**config.mk**
```make
export PLATFORM = asap7
export DESIGN_NAME = mips_harvard_mem_sequencer
export DESIGN_NICKNAME = d
export VERILOG_FILES = /design/src/rtl/mips_harvard_mem_sequencer.sv
export SDC_FILE = /design/constraint.sdc
export NUM_CORES = 1
export LEC_CHECK = 0
export ABC_AREA = 0
export BUFFER_PORTS_ARGS = -buffer_cell BUFx2_ASAP7_75t_R
export CORE_ASPECT_RATIO = 1.4
export CORE_UTILIZATION = 45
export CORNER = TC
export DETAILED_ROUTE_END_ITERATION = 8
export PLACE_DENSITY = 0.87
export SLEW_MARGIN = 20
export SYNTH_ARGS = -nofsm -noshare
export SYNTH_HDL_FRONTEND = slang
export SYNTH_SLANG_ARGS = --single-unit
```
**constraint.sdc**
```tcl
# times in ps, capacitances in fF
create_clock -name clk -period 862 [get_ports clk]
set_clock_uncertainty 15 [all_clocks]
set_input_delay 43.1 -clock clk [delete_from_list [all_inputs] [get_ports clk]]
set_output_delay 43.1 -clock clk [all_outputs]
set_load 5 [all_outputs]
```
**src/rtl/mips_harvard_mem_sequencer.sv**
```systemverilog
// ---------------------------------------------------------------------------
// mips_harvard_mem_sequencer
//
// Lets a Harvard-interface MIPS core (separate instruction and data ports)
// share one single-port synchronous RAM. Each instruction is run as
//     FETCH -> FWAIT -> DECODE -> [WRITE | DREAD -> DWAIT] -> COMMIT
// and the core is advanced by a single-cycle cpu_clk_enable pulse in COMMIT.
// Between commits the core is frozen. Because the core is frozen, its fetch
// address and its combinational decode of the held instruction stay valid
// for the whole sequence.
//
// Parameters
//   READ_LATENCY  cycles from a mem_read=1 cycle to mem_readdata valid (1..4)
//
// Ports
//   clk                 system clock, rising edge
//   reset               synchronous, active-high
//   cpu_active          core "active" flag; low at COMMIT sends us to HALT
//   cpu_clk_enable      one-cycle pulse per committed instruction
//   cpu_instr_address   core fetch address (byte address)
//   cpu_instr_readdata  held fetched instruction word
//   cpu_data_address    core data address (byte address)
//   cpu_data_read       core load request
//   cpu_data_write      core store request
//   cpu_data_writedata  core store data
//   cpu_data_readdata   held load data
//   mem_address         RAM byte address (0 when no strobe is active)
//   mem_read            RAM read strobe
//   mem_write           RAM write strobe, single cycle
//   mem_writedata       RAM write data (0 when not writing)
//   mem_readdata        RAM read data, READ_LATENCY cycles after mem_read
//   halted              sticky: core committed while cpu_active was low
//   protocol_error      sticky: load and store requested together
//   instr_count         commits since reset, wraps at 2^32
// ---------------------------------------------------------------------------
module mips_harvard_mem_sequencer #(
    parameter int READ_LATENCY = 1
) (
    input  logic        clk,
    input  logic        reset,
    input  logic        cpu_active,
    output logic        cpu_clk_enable,
    input  logic [31:0] cpu_instr_address,
    output logic [31:0] cpu_instr_readdata,
    input  logic [31:0] cpu_data_address,
    input  logic        cpu_data_read,
    input  logic        cpu_data_write,
    input  logic [31:0] cpu_data_writedata,
    output logic [31:0] cpu_data_readdata,
    output logic [31:0] mem_address,
    output logic        mem_read,
    output logic        mem_write,
    output logic [31:0] mem_writedata,
    input  logic [31:0] mem_readdata,
    output logic        halted,
    output logic        protocol_error,
    output logic [31:0] instr_count
);

    typedef enum logic [2:0] {
        S_FETCH,
        S_FWAIT,
        S_DECODE,
        S_WRITE,
        S_DREAD,
        S_DWAIT,
        S_COMMIT,
        S_HALT
    } state_t;

    // The wait counter runs 0 .. READ_LATENCY-1; the data is captured on the
    // cycle the counter reaches its last value, which is exactly the cycle in
    // which the RAM presents the word for the strobe issued before the wait.
    localparam logic [2:0] LAST_WAIT = 3'(READ_LATENCY - 1);

    state_t      state_reg, state_next;
    logic [2:0]  wait_cnt_reg, wait_cnt_next;
    logic [31:0] instr_reg, instr_next;
    logic [31:0] data_reg, data_next;
    logic [31:0] count_reg, count_next;
    logic        halted_reg, halted_next;
    logic        perr_reg, perr_next;

    // Unqualified strobe/address values produced by the state decode.
    logic        rd_c;
    logic        wr_c;
    logic        clk_en_c;
    logic [31:0] addr_c;
    logic [31:0] wdata_c;

    // -----------------------------------------------------------------------
    // State and held registers
    // -----------------------------------------------------------------------
    always_ff @(posedge clk) begin
        if (reset) begin
            state_reg    <= S_FETCH;
            wait_cnt_reg <= 3'd0;
            instr_reg    <= 32'd0;
            data_reg     <= 32'd0;
            count_reg    <= 32'd0;
            halted_reg   <= 1'b0;
            perr_reg     <= 1'b0;
        end else begin
            state_reg    <= state_next;
            wait_cnt_reg <= wait_cnt_next;
            instr_reg    <= instr_next;
            data_reg     <= data_next;
            count_reg    <= count_next;
            halted_reg   <= halted_next;
            perr_reg     <= perr_next;
        end
    end

    // -----------------------------------------------------------------------
    // Next-state and strobe decode
    // -----------------------------------------------------------------------
    always_comb begin
        state_next    = state_reg;
        wait_cnt_next = wait_cnt_reg;
        instr_next    = instr_reg;
        data_next     = data_reg;
        count_next    = count_reg;
        halted_next   = halted_reg;
        perr_next     = perr_reg;
        rd_c          = 1'b0;
        wr_c          = 1'b0;
        clk_en_c      = 1'b0;
        addr_c        = 32'd0;
        wdata_c       = 32'd0;

        case (state_reg)
            S_FETCH: begin
                rd_c          = 1'b1;
                addr_c        = cpu_instr_address;
                wait_cnt_next = 3'd0;
                state_next    = S_FWAIT;
            end

            S_FWAIT: begin
                if (wait_cnt_reg == LAST_WAIT) begin
                    instr_next = mem_readdata;
                    state_next = S_DECODE;
                end else begin
                    wait_cnt_next = wait_cnt_reg + 3'd1;
                end
            end

            S_DECODE: begin
                // The core decodes instr_reg combinationally; its request
                // lines are only trusted in this state. A store wins over a
                // load, and asking for both is flagged.
                if (cpu_data_write) begin
                    state_next = S_WRITE;
                    if (cpu_data_read) begin
                        perr_next = 1'b1;
                    end
                end else if (cpu_data_read) begin
                    state_next = S_DREAD;
                end else begin
                    state_next = S_COMMIT;
                end
            end

            S_WRITE: begin
                wr_c       = 1'b1;
                addr_c     = cpu_data_address;
                wdata_c    = cpu_data_writedata;
                state_next = S_COMMIT;
            end

            S_DREAD: begin
                rd_c          = 1'b1;
                addr_c        = cpu_data_address;
                wait_cnt_next = 3'd0;
                state_next    = S_DWAIT;
            end

            S_DWAIT: begin
                if (wait_cnt_reg == LAST_WAIT) begin
                    data_next  = mem_readdata;
                    state_next = S_COMMIT;
                end else begin
                    wait_cnt_next = wait_cnt_reg + 3'd1;
                end
            end

            S_COMMIT: begin
                clk_en_c   = 1'b1;
                count_next = count_reg + 32'd1;
                if (!cpu_active) begin
                    halted_next = 1'b1;
                    state_next  = S_HALT;
                end else begin
                    state_next = S_FETCH;
                end
            end

            S_HALT: begin
                state_next = S_HALT;
            end

            default: begin
                state_next = S_FETCH;
            end
        endcase
    end

    // -----------------------------------------------------------------------
    // Outputs
    //
    // Reset is synchronous, so during the reset cycle the state register still
    // holds whatever it had before. Every output is therefore forced to 0
    // while reset is high; this is what stops an in-flight store from reaching
    // the RAM and an in-flight commit from pulsing the core.
    // -----------------------------------------------------------------------
    assign mem_read           = rd_c & ~reset;
    assign mem_write          = wr_c & ~reset;
    assign cpu_clk_enable     = clk_en_c & ~reset;
    assign mem_address        = reset ? 32'd0 : addr_c;
    assign mem_writedata      = reset ? 32'd0 : wdata_c;
    assign cpu_instr_readdata = reset ? 32'd0 : instr_reg;
    assign cpu_data_readdata  = reset ? 32'd0 : data_reg;
    assign instr_count        = reset ? 32'd0 : count_reg;
    assign halted             = halted_reg & ~reset;
    assign protocol_error     = perr_reg & ~reset;

endmodule

```
==> results of run 1 <==
[critical path: stages (launching register included)]
cell and delay (ps):
DFFHQNx1 86, INVx1 48, OR3x1 41, NAND2x1 78, AO22x1 54, AND2x2 24
BUFx2 29
[area by class of cell]
type | count | area, um2 | share of cell area (%)
clock inverters | 5 | 0.685 | 0.631
repair buffers | 334 | 24.5 | 22.5
multi-input cells | 484 | 48.0 | 44.1
inverters | 14 | 0.642 | 0.590
well taps | 118 | 3.44 | 3.17
clock buffers | 10 | 1.12 | 1.03
flip-flops and latches | 104 | 30.3 | 27.9
[final timing paths]
kind	startpoint	cells past startpoint	slack [ps]	to
setup / recovery	state_reg[0]$_SDFFE_PP0P_	6	372	mem_address[14]
hold / removal	mem_readdata[5]	3	6	data_reg[5]$_SDFFE_PP0P_
hold reg to reg	halted_reg$_SDFFE_PP0P_	2	54	halted_reg$_SDFFE_PP0P_
setup reg to reg	state_reg[1]$_SDFFE_PP0P_	6	427	instr_reg[10]$_SDFFE_PP0P_
[repair_timing]
item                                   in CTS  in global routing
setup buffers                               0                  0
hold buffers                               33                  0
endpoints found under the hold margin      66                  0
[Yosys cell counts]
cell | count | area, um2
NAND2x1 | 73 | 6.39
AND4x1 | 2 | 0.204
AND5x1 | 1 | 0.117
BUFx6f | 1 | 0.146
OA211x2 | 65 | 7.58
BUFx2 | 51 | 3.72
XNOR2x1 | 1 | 0.175
XOR2x2 | 17 | 2.73
BUFx3 | 6 | 0.525
AND3x1 | 17 | 1.49
AO221x1 | 1 | 0.146
AOI21x1 | 2 | 0.233
OR4x1 | 21 | 2.14
NOR2x1 | 100 | 8.75
OAI21x1 | 8 | 0.933
AO21x1 | 9 | 0.787
OR5x1 | 9 | 1.05
OA21x2 | 2 | 0.204
AND2x2 | 82 | 7.17
INVx1 | 14 | 0.612
AO22x1 | 32 | 4.20
DFFHQNx1 | 104 | 30.3
OR2x2 | 8 | 0.700
OR3x1 | 34 | 2.97
[per-layer routing]
| metal | vias to the layer above | global-route usage [%] | part of all wire [%] |
|---|---|---|---|
| M1 | 2827 | - | - |
| M2 | 3580 | 21.9 | 32 |
| M3 | 542 | 20.5 | 47 |
| M4 | 239 | 4.43 | 12 |
| M5 | 0 | 5.47 | 9.5 |
| M6 | 0 | 0 | 0 |
| M7 | - | 0 | 0 |
[metrics by stage]
stage	total power, uW	hold WS (ps)	cells	util [%]
after floorplan	240	44.9	660	-
after global placement	262	54.5	1021	57.3
after detailed placement	263	55.6	1021	57.3
after CTS	337	3.66	1069	59.6
after global routing	346	0.501	1069	59.6
final	336	5.92	1069	59.6
[cell families after synthesis]
group / share of synthesized area, %
flip-flops: 36.4
AO/OA/AOI/OAI: 16.9
buffers and inverters: 6.00
AND/OR/NAND/NOR: 37.2
XOR/XNOR: 3.48
[power by group]
part,internal [uW],leakage [uW],total [uW],switching [uW]
clock,27.2,0.00196,76.5,49.2
sequential,156,0.0230,164,8.53
combinational,43.9,0.0781,95.7,51.7
==> results.sh, run 1 <==
export IMPL_run_status="complete, no violations"
export IMPL_place_gp_congestion=0.599
export IMPL_ant_nets=0
export IMPL_syn_nets=793
export IMPL_clkTransAtPathRegs_ps=32
export IMPL_finalHoldViolations=0
export IMPL_pin_count=298
export IMPL_grt_use_total_pct=10.6
export IMPL_port_buffers=297
export IMPL_slew_violations=0
export IMPL_first_global_vias=7049
export IMPL_clockRootBuffer="BUFx4"
export IMPL_final_area_um2=109
export IMPL_worstPathMaxFanout=32
export IMPL_cts_sinks=104
export IMPL_first_iter_violations=183
export IMPL_fmax_mhz=2040
export IMPL_row_count=59
export IMPL_min_period_ps=490
export IMPL_worstMarginPinSlew_ps=257
export IMPL_fin_crit_sh_pct=56.8
export IMPL_placed_cell_area_um2=104
export IMPL_core_um2=182
export IMPL_rsz0062_at_grt="no"
export IMPL_finalSetupTns_ps=0
export IMPL_ys_ff_latch=104
export IMPL_wl_um=2170
export IMPL_synth_seq_area_share_pct=36.4
export IMPL_num_antenna_cells=0
export IMPL_start_util_pct=45.7
export IMPL_clk_latency_ps=67
export IMPL_power_per_cell_area_nw_per_um2=3090
export IMPL_endpoint_kind="output pin"
export IMPL_wl_m3_um=1010
export IMPL_nNetsFinal=1080
export IMPL_drc=0
export IMPL_grt_max_degree=90
export IMPL_via_count=7188
export IMPL_die_h_um=18.1
export IMPL_required_ps=804
export IMPL_grt_overflow_total=0
export IMPL_drive_gt1_share_pct=55.1
export IMPL_worstHoldPathType="input pin to register"
export IMPL_syn_inst=660
export IMPL_start_kind="register"
export IMPL_clockBufferDepth=2
export IMPL_cp_arrival_ps=432
export IMPL_first_pass_iters=4
export IMPL_netlist_cell_type_count=24
export IMPL_die_area_um2=244
export IMPL_layout_common_cells="329 x BUFx2, 104 x DFFHQNx1, 100 x NOR2x1"
export IMPL_synth_warnings=1
export IMPL_final_common_cell="BUFx2"
export IMPL_worst_slack_ps=372
export IMPL_htreeDepth=3
export IMPL_area_growth_pct=30.5
export IMPL_maxCapViolations=0
export IMPL_fillers=943
export IMPL_m4_length_um=250
export IMPL_dp_hpwl_um=1640
export IMPL_p_leak_uw=0.103
export IMPL_routed_via_density=6.72
export IMPL_wl_per_cell_um=2.03
export IMPL_wl_m2_um=701
export IMPL_avgSynthCellArea_um2=0.126
export IMPL_max_slew_margin_rel_pct=19.8
export IMPL_die_w_um=13.5
export IMPL_cts_tree="built"
export IMPL_ir_drop_mv=1.07
export IMPL_synth_area_um2=83.3
export IMPL_setup_viol=0
export IMPL_cts_made_buffers=9
export IMPL_dp_worst_setup_slack_ps=442
export IMPL_grt_pass1_wl_um=3360
export IMPL_critPathKind="register to output pin"
export IMPL_cts_resized_gates=0
Power figures use the tool's default switching activity.
==> run 2, diff against run 1 <==
--- a/config.mk
+++ b/config.mk
@@ -8,10 +8,10 @@
 export ABC_AREA = 0
 export BUFFER_PORTS_ARGS = -buffer_cell BUFx2_ASAP7_75t_R
 export CORE_ASPECT_RATIO = 1.4
-export CORE_UTILIZATION = 45
+export CORE_UTILIZATION = 44
 export CORNER = TC
 export DETAILED_ROUTE_END_ITERATION = 8
-export PLACE_DENSITY = 0.87
+export PLACE_DENSITY = 0.88
 export SLEW_MARGIN = 20
 export SYNTH_ARGS = -nofsm -noshare
 export SYNTH_HDL_FRONTEND = slang
==> constraint.sdc (replaced) <==
# times in ps, capacitances in fF
create_clock -name clk -period 440 [get_ports clk]
set_clock_uncertainty 15 [all_clocks]
set_input_delay 22 -clock clk [delete_from_list [all_inputs] [get_ports clk]]
set_output_delay 22 -clock clk [all_outputs]
set_load 5 [all_outputs]
==> run 2 against run 1 <==
- clock power grew 110%
- critical path type unchanged
- critical endpoint is now mem_address[29]
- non-clock buffer count grew 102
- first-iteration DRC count shrank 13%
- sequential power grew 96%
==> results.sh, run 2 (synthesis results as in run 1) <==
export IMPL_grt_pass1_wl_um=3670
export IMPL_power_per_cell_area_nw_per_um2=5900
export IMPL_nNetsFinal=1182
export IMPL_finalPower_uw=696
export IMPL_required_ps=403
export IMPL_drive_gt1_share_pct=59.7
export IMPL_cts_sinks=104
export IMPL_first_pass_iters=4
export IMPL_grt_overflow_total=0
export IMPL_fin_crit_sh_pct=94.5
export IMPL_place_gp_congestion=0.567
export IMPL_clockBufferDepth=2
export IMPL_p_leak_uw=0.114
export IMPL_endpoint_kind="output pin"
export IMPL_timing_rr_start="state_reg[1]$_SDFFE_PP0P_"
export IMPL_final_common_cell="BUFx2"
export IMPL_routed_via_density=6.64
export IMPL_max_slew_margin_rel_pct=46.5
export IMPL_fillers=872
export IMPL_finalSetupTns_ps=0
export IMPL_clockRootBuffer="BUFx4"
export IMPL_port_buffers=297
export IMPL_crit_family="buffers and inverters"
export IMPL_cp_num_cells=7
export IMPL_cts_made_buffers=9
export IMPL_wl_um=2400
export IMPL_crit_start="state_reg[2]$_SDFFE_PP0P_"
export IMPL_critical_path_max_stage_delay_ps=93
export IMPL_first_iter_violations=159
export IMPL_path_cells="INVx1 > OR3x1 > NAND2x1 > BUFx3 > AO22x1 > AND2x2 > BUFx2"
export IMPL_wl_per_cell_um=2.05
export IMPL_die_w_um=13.6
export IMPL_whs_ps=3.69
export IMPL_reg2reg_to="instr_reg[17]$_SDFFE_PP0P_"
export IMPL_ant_nets=0
export IMPL_die_area_um2=249
export IMPL_clkTransAtPathRegs_ps=30
export IMPL_worstHoldPathType="input pin to register"
export IMPL_worstPathMaxFanout=32
export IMPL_rsz0062_at_grt="no"
export IMPL_core_um2=184
export IMPL_start_util_pct=45.2
export IMPL_cts_tree="built"
export IMPL_slew_violations=0
export IMPL_fmax_mhz=2400
export IMPL_min_period_ps=416
export IMPL_drc=0
export IMPL_cts_setup_buffers=0
export IMPL_start_kind="register"
export IMPL_final_util_pct=64.1
export IMPL_worstMarginPinSlew_ps=171
export IMPL_run_status="complete, no violations"
export IMPL_grt_max_degree=105
export IMPL_htreeDepth=3
export IMPL_num_antenna_cells=0
export IMPL_pin_count=298
export IMPL_grt_use_total_pct=11.4
export IMPL_finalHoldViolations=0
export IMPL_maxCapViolations=0
export IMPL_cp_arrival_ps=379
export IMPL_die_h_um=18.3
export IMPL_cp_num_buf_inv=3
export IMPL_row_count=59
export IMPL_area_growth_pct=41.6
export IMPL_clk_latency_ps=69
export IMPL_reg2reg_depth=7
export IMPL_r2r_slack_ps=83
export IMPL_layout_common_cells="425 x BUFx2, 103 x DFFHQNx1, 100 x NOR2x1"
export IMPL_critPathKind="register to output pin"
export IMPL_setup_viol=0
export IMPL_endpoint="mem_address[29]"
export IMPL_crit_slowest_cell="DFFHQNx1"
export IMPL_via_count=7787
export IMPL_dp_hpwl_um=1660
export IMPL_first_global_vias=7305
export IMPL_ir_drop_mv=1.96
run 2: cell types whose count changed in the layout (fill, tap and decap cells not counted), sizes merged:
cell     before  now
INV          18   16
BUF         344  446
CKINVDC       1    4
run 2: worst min path at each step:
stage	start	endpoint	depth (start not counted)
after global routing	mem_readdata[0]	data_reg[0]$_SDFFE_PP0P_	4
after floorplan	cpu_active	halted_reg$_SDFFE_PP0P_	2
after CTS	mem_readdata[3]	instr_reg[3]$_SDFFE_PP0P_	4
after global placement	mem_readdata[13]	data_reg[13]$_SDFFE_PP0P_	2
final	mem_readdata[0]	data_reg[0]$_SDFFE_PP0P_	4
after detailed placement	mem_readdata[11]	instr_reg[11]$_SDFFE_PP0P_	2
run 2: layout make-up:
class                      count  area (um2)  share of cell area, %
inverter                      14       0.656                  0.556
multi-input combinational    484        48.0                   40.7
sequential                   104        30.3                   25.7
timing repair buffer         436        33.0                   27.9
clock inverter                 6        1.46                   1.24
clock buffer                  10        1.12                  0.952
tap                          118        3.44                   2.92
run 2: report_power, final:
group	internal, uW	switching [uW]
logic	103	109
registers	305	16.9
clock network	56.7	106
total	464	232
run 2: per-layer routing:
metal	global-route usage, %	up-vias	wire [um]
M1	-	3032	-
M2	23.0	3861	749
M3	22.2	647	1130
M4	4.51	247	283
M5	6.51	0	231
M6	0	0	0
M7	0	-	0
run 2: timing repair:
action	4_1_cts	5_1_grt
setup endpoints to repair	0	23
hold endpoints to repair	70	10
gates resized for setup	0	2
hold buffers	122	7
run 2: stage by stage:
step	instance area (um2)	instances	worst slack [ps]
final	118	1172	24.1
after global routing	118	1172	7.24
after CTS	117	1163	13.6
after detailed placement	105	1025	85.1
after global placement	105	1025	90.0
after floorplan	83.3	660	129
run 2: worst reg2reg max path, stage by stage, from the launching register on:
cell and delay, ps:
DFFHQNx2 82, INVx1 41, OR5x1 59, OR2x2 39, BUFx6f 38, NAND2x1 27, OA211x2 30, BUFx2 19
==> run 3, diff against run 2 <==
--- a/config.mk
+++ b/config.mk
@@ -8,10 +8,10 @@
 export ABC_AREA = 0
 export BUFFER_PORTS_ARGS = -buffer_cell BUFx2_ASAP7_75t_R
 export CORE_ASPECT_RATIO = 1.4
-export CORE_UTILIZATION = 44
+export CORE_UTILIZATION = 45
 export CORNER = TC
 export DETAILED_ROUTE_END_ITERATION = 8
-export PLACE_DENSITY = 0.88
+export PLACE_DENSITY = 0.87
 export SLEW_MARGIN = 20
 export SYNTH_ARGS = -nofsm -noshare
 export SYNTH_HDL_FRONTEND = slang
==> constraint.sdc (replaced) <==
# times in ps, capacitances in fF
create_clock -name clk -period 480 [get_ports clk]
set_clock_uncertainty 15 [all_clocks]
set_input_delay 24 -clock clk [delete_from_list [all_inputs] [get_ports clk]]
set_output_delay 24 -clock clk [all_outputs]
set_load 5 [all_outputs]
==> run 3 against run 2 <==
- sequential power is 8.7% lower
- global-route usage decreased by 0.16 points
- combinational power decreased by 10%
- via count shrank 1.7%
- hold slack better by 0.53 ps
- die area is 1.9% lower
- register-to-register slack got worse by 7 ps
- power decreased by 9.8%
- final cell count fell by 1.4%
- cell area decreased by 1.8%
- worst setup slack improved by 15 ps
- largest cell class unchanged
- largest power group unchanged
==> results.sh, run 3 (synthesis results as in run 1) <==
export IMPL_clockBufferDepth=2
export IMPL_stdcell_count=1156
export IMPL_drc=0
export IMPL_first_iter_violations=177
export IMPL_wl_per_cell_um=2.01
export IMPL_port_buffers=297
export IMPL_crit_slowest_cell="DFFHQNx1"
export IMPL_pin_count=298
export IMPL_endpoint_kind="output pin"
export IMPL_power_per_cell_area_nw_per_um2=5420
export IMPL_die_w_um=13.5
export IMPL_path_cells="INVx1 > OR3x1 > NAND2x2 > AO22x1 > AND2x2 > BUFx2"
export IMPL_place_gp_congestion=0.602
export IMPL_drive_gt1_share_pct=59.0
export IMPL_num_antenna_cells=0
export IMPL_slew_violations=0
export IMPL_layout_common_cells="412 x BUFx2, 104 x DFFHQNx1, 100 x NOR2x1"
export IMPL_worstHoldPathType="input pin to register"
export IMPL_final_common_cell="BUFx2"
export IMPL_clk_latency_ps=68
export IMPL_nNetsFinal=1167
export IMPL_first_global_vias=7506
export IMPL_max_slew_margin_rel_pct=5.23
export IMPL_worstMarginPinSlew_ps=303
export IMPL_min_period_ps=441
export IMPL_cp_arrival_ps=402
export IMPL_via_count=7654
export IMPL_grt_pass1_wl_um=3560
export IMPL_first_pass_iters=4
export IMPL_start_util_pct=45.7
export IMPL_ir_drop_mv=1.82
export IMPL_whs_ps=4.22
export IMPL_die_area_um2=244
export IMPL_finalHoldViolations=0
export IMPL_die_h_um=18.1
export IMPL_final_area_um2=116
export IMPL_fin_crit_sh_pct=91.8
export IMPL_required_ps=441
export IMPL_area_growth_pct=39.0
export IMPL_final_util_pct=63.5
export IMPL_dp_cells=1025
export IMPL_setup_viol=0
export IMPL_critical_path_max_stage_delay_ps=87
export IMPL_finalSetupTns_ps=0
export IMPL_rsz0062_at_grt="no"
export IMPL_cts_setup_buffers=0
export IMPL_cts_tree="built"
export IMPL_clkTransAtPathRegs_ps=35
export IMPL_worstPathMaxFanout=32
export IMPL_core_um2=182
export IMPL_cts_made_buffers=9
export IMPL_fmax_mhz=2270
export IMPL_grt_max_degree=132
export IMPL_placed_cell_area_um2=105
export IMPL_dp_hpwl_um=1640
export IMPL_row_count=59
export IMPL_run_status="complete, no violations"
export IMPL_clockRootBuffer="BUFx4"
export IMPL_critPathKind="register to output pin"
export IMPL_wl_um=2330
export IMPL_ant_nets=0
export IMPL_cts_sinks=104
export IMPL_htreeDepth=3
export IMPL_grt_overflow_total=0
export IMPL_p_leak_uw=0.111
export IMPL_routed_via_density=6.62
export IMPL_grt_use_total_pct=11.3
export IMPL_start_kind="register"
export IMPL_maxCapViolations=0
## run 3: cell types whose count changed in the layout (fill, tap and decap cells not counted), moves of 2 or more
cell,previous run,this run
CKINVDCx5p33,3,0
BUFx2,425,412
CKINVDCx6p67,0,2
BUFx24,2,0
## run 3: area by class of cell
class,count,area (um2)
Inverter,14,0.642
Multi-Input combinational cell,484,48.0
Fill cell,865,66.6
Timing Repair Buffer,421,31.1
Clock inverter,6,1.34
Tap cell,118,3.44
Clock buffer,9,0.919
Sequential cell,104,30.3
## run 3: worst max-delay path: cells and delay by family (launching register included)
kind | cells | cell delay [ps]
and+or+nand+nor | 3 | 117
DFF | 1 | 87
AOI/OAI and AO/OA | 1 | 47
buffers and inverters | 2 | 77
## run 3: routing by layer
metal	GRT usage (%)	share of wire, %	wire, um	vias to the layer above
M7	0	0	0	-
M6	0	0	0	0
M5	5.51	8.8	206	0
M4	4.23	10	233	238
M3	22.9	49	1130	587
M2	22.6	32	755	3828
M1	-	-	-	3001
## run 3: worst paths after layout
path | cells after the start | end | start | slack, ps
max | 6 | mem_address[21] | state_reg[0]$_SDFFE_PP0P_ | 39
min | 4 | data_reg[28]$_SDFFE_PP0P_ | mem_readdata[28] | 4
max reg2reg | 8 | instr_reg[15]$_SDFFE_PP0P_ | state_reg[1]$_SDFFE_PP0P_ | 76
min reg2reg | 2 | wait_cnt_reg[2]$_SDFFE_PP0P_ | wait_cnt_reg[2]$_SDFFE_PP0P_ | 54
## run 3: stage by stage
step,power (uW),setup WS (ps)
3_5_place_dp,474,87.9
5_1_grt,644,24.1
4_1_cts,624,6.03
3_3_place_gp,473,93.0
6_report,628,39.5
2_1_floorplan,430,169
## run 3: report_power, final
| group | internal, uW | switching [uW] |
|---|---|---|
| combinational | 90.6 | 99.2 |
| sequential | 279 | 14.6 |
| clock | 44.5 | 99.3 |
| total | 415 | 213 |
## run 3: repair_timing
| item | 4_1_cts | 5_1_grt |
|---|---|---|
| hold endpoints to repair | 68 | 20 |
| endpoints found under the setup margin | 0 | 32 |
| resized for setup | 0 | 1 |
| hold buffers | 103 | 13 |
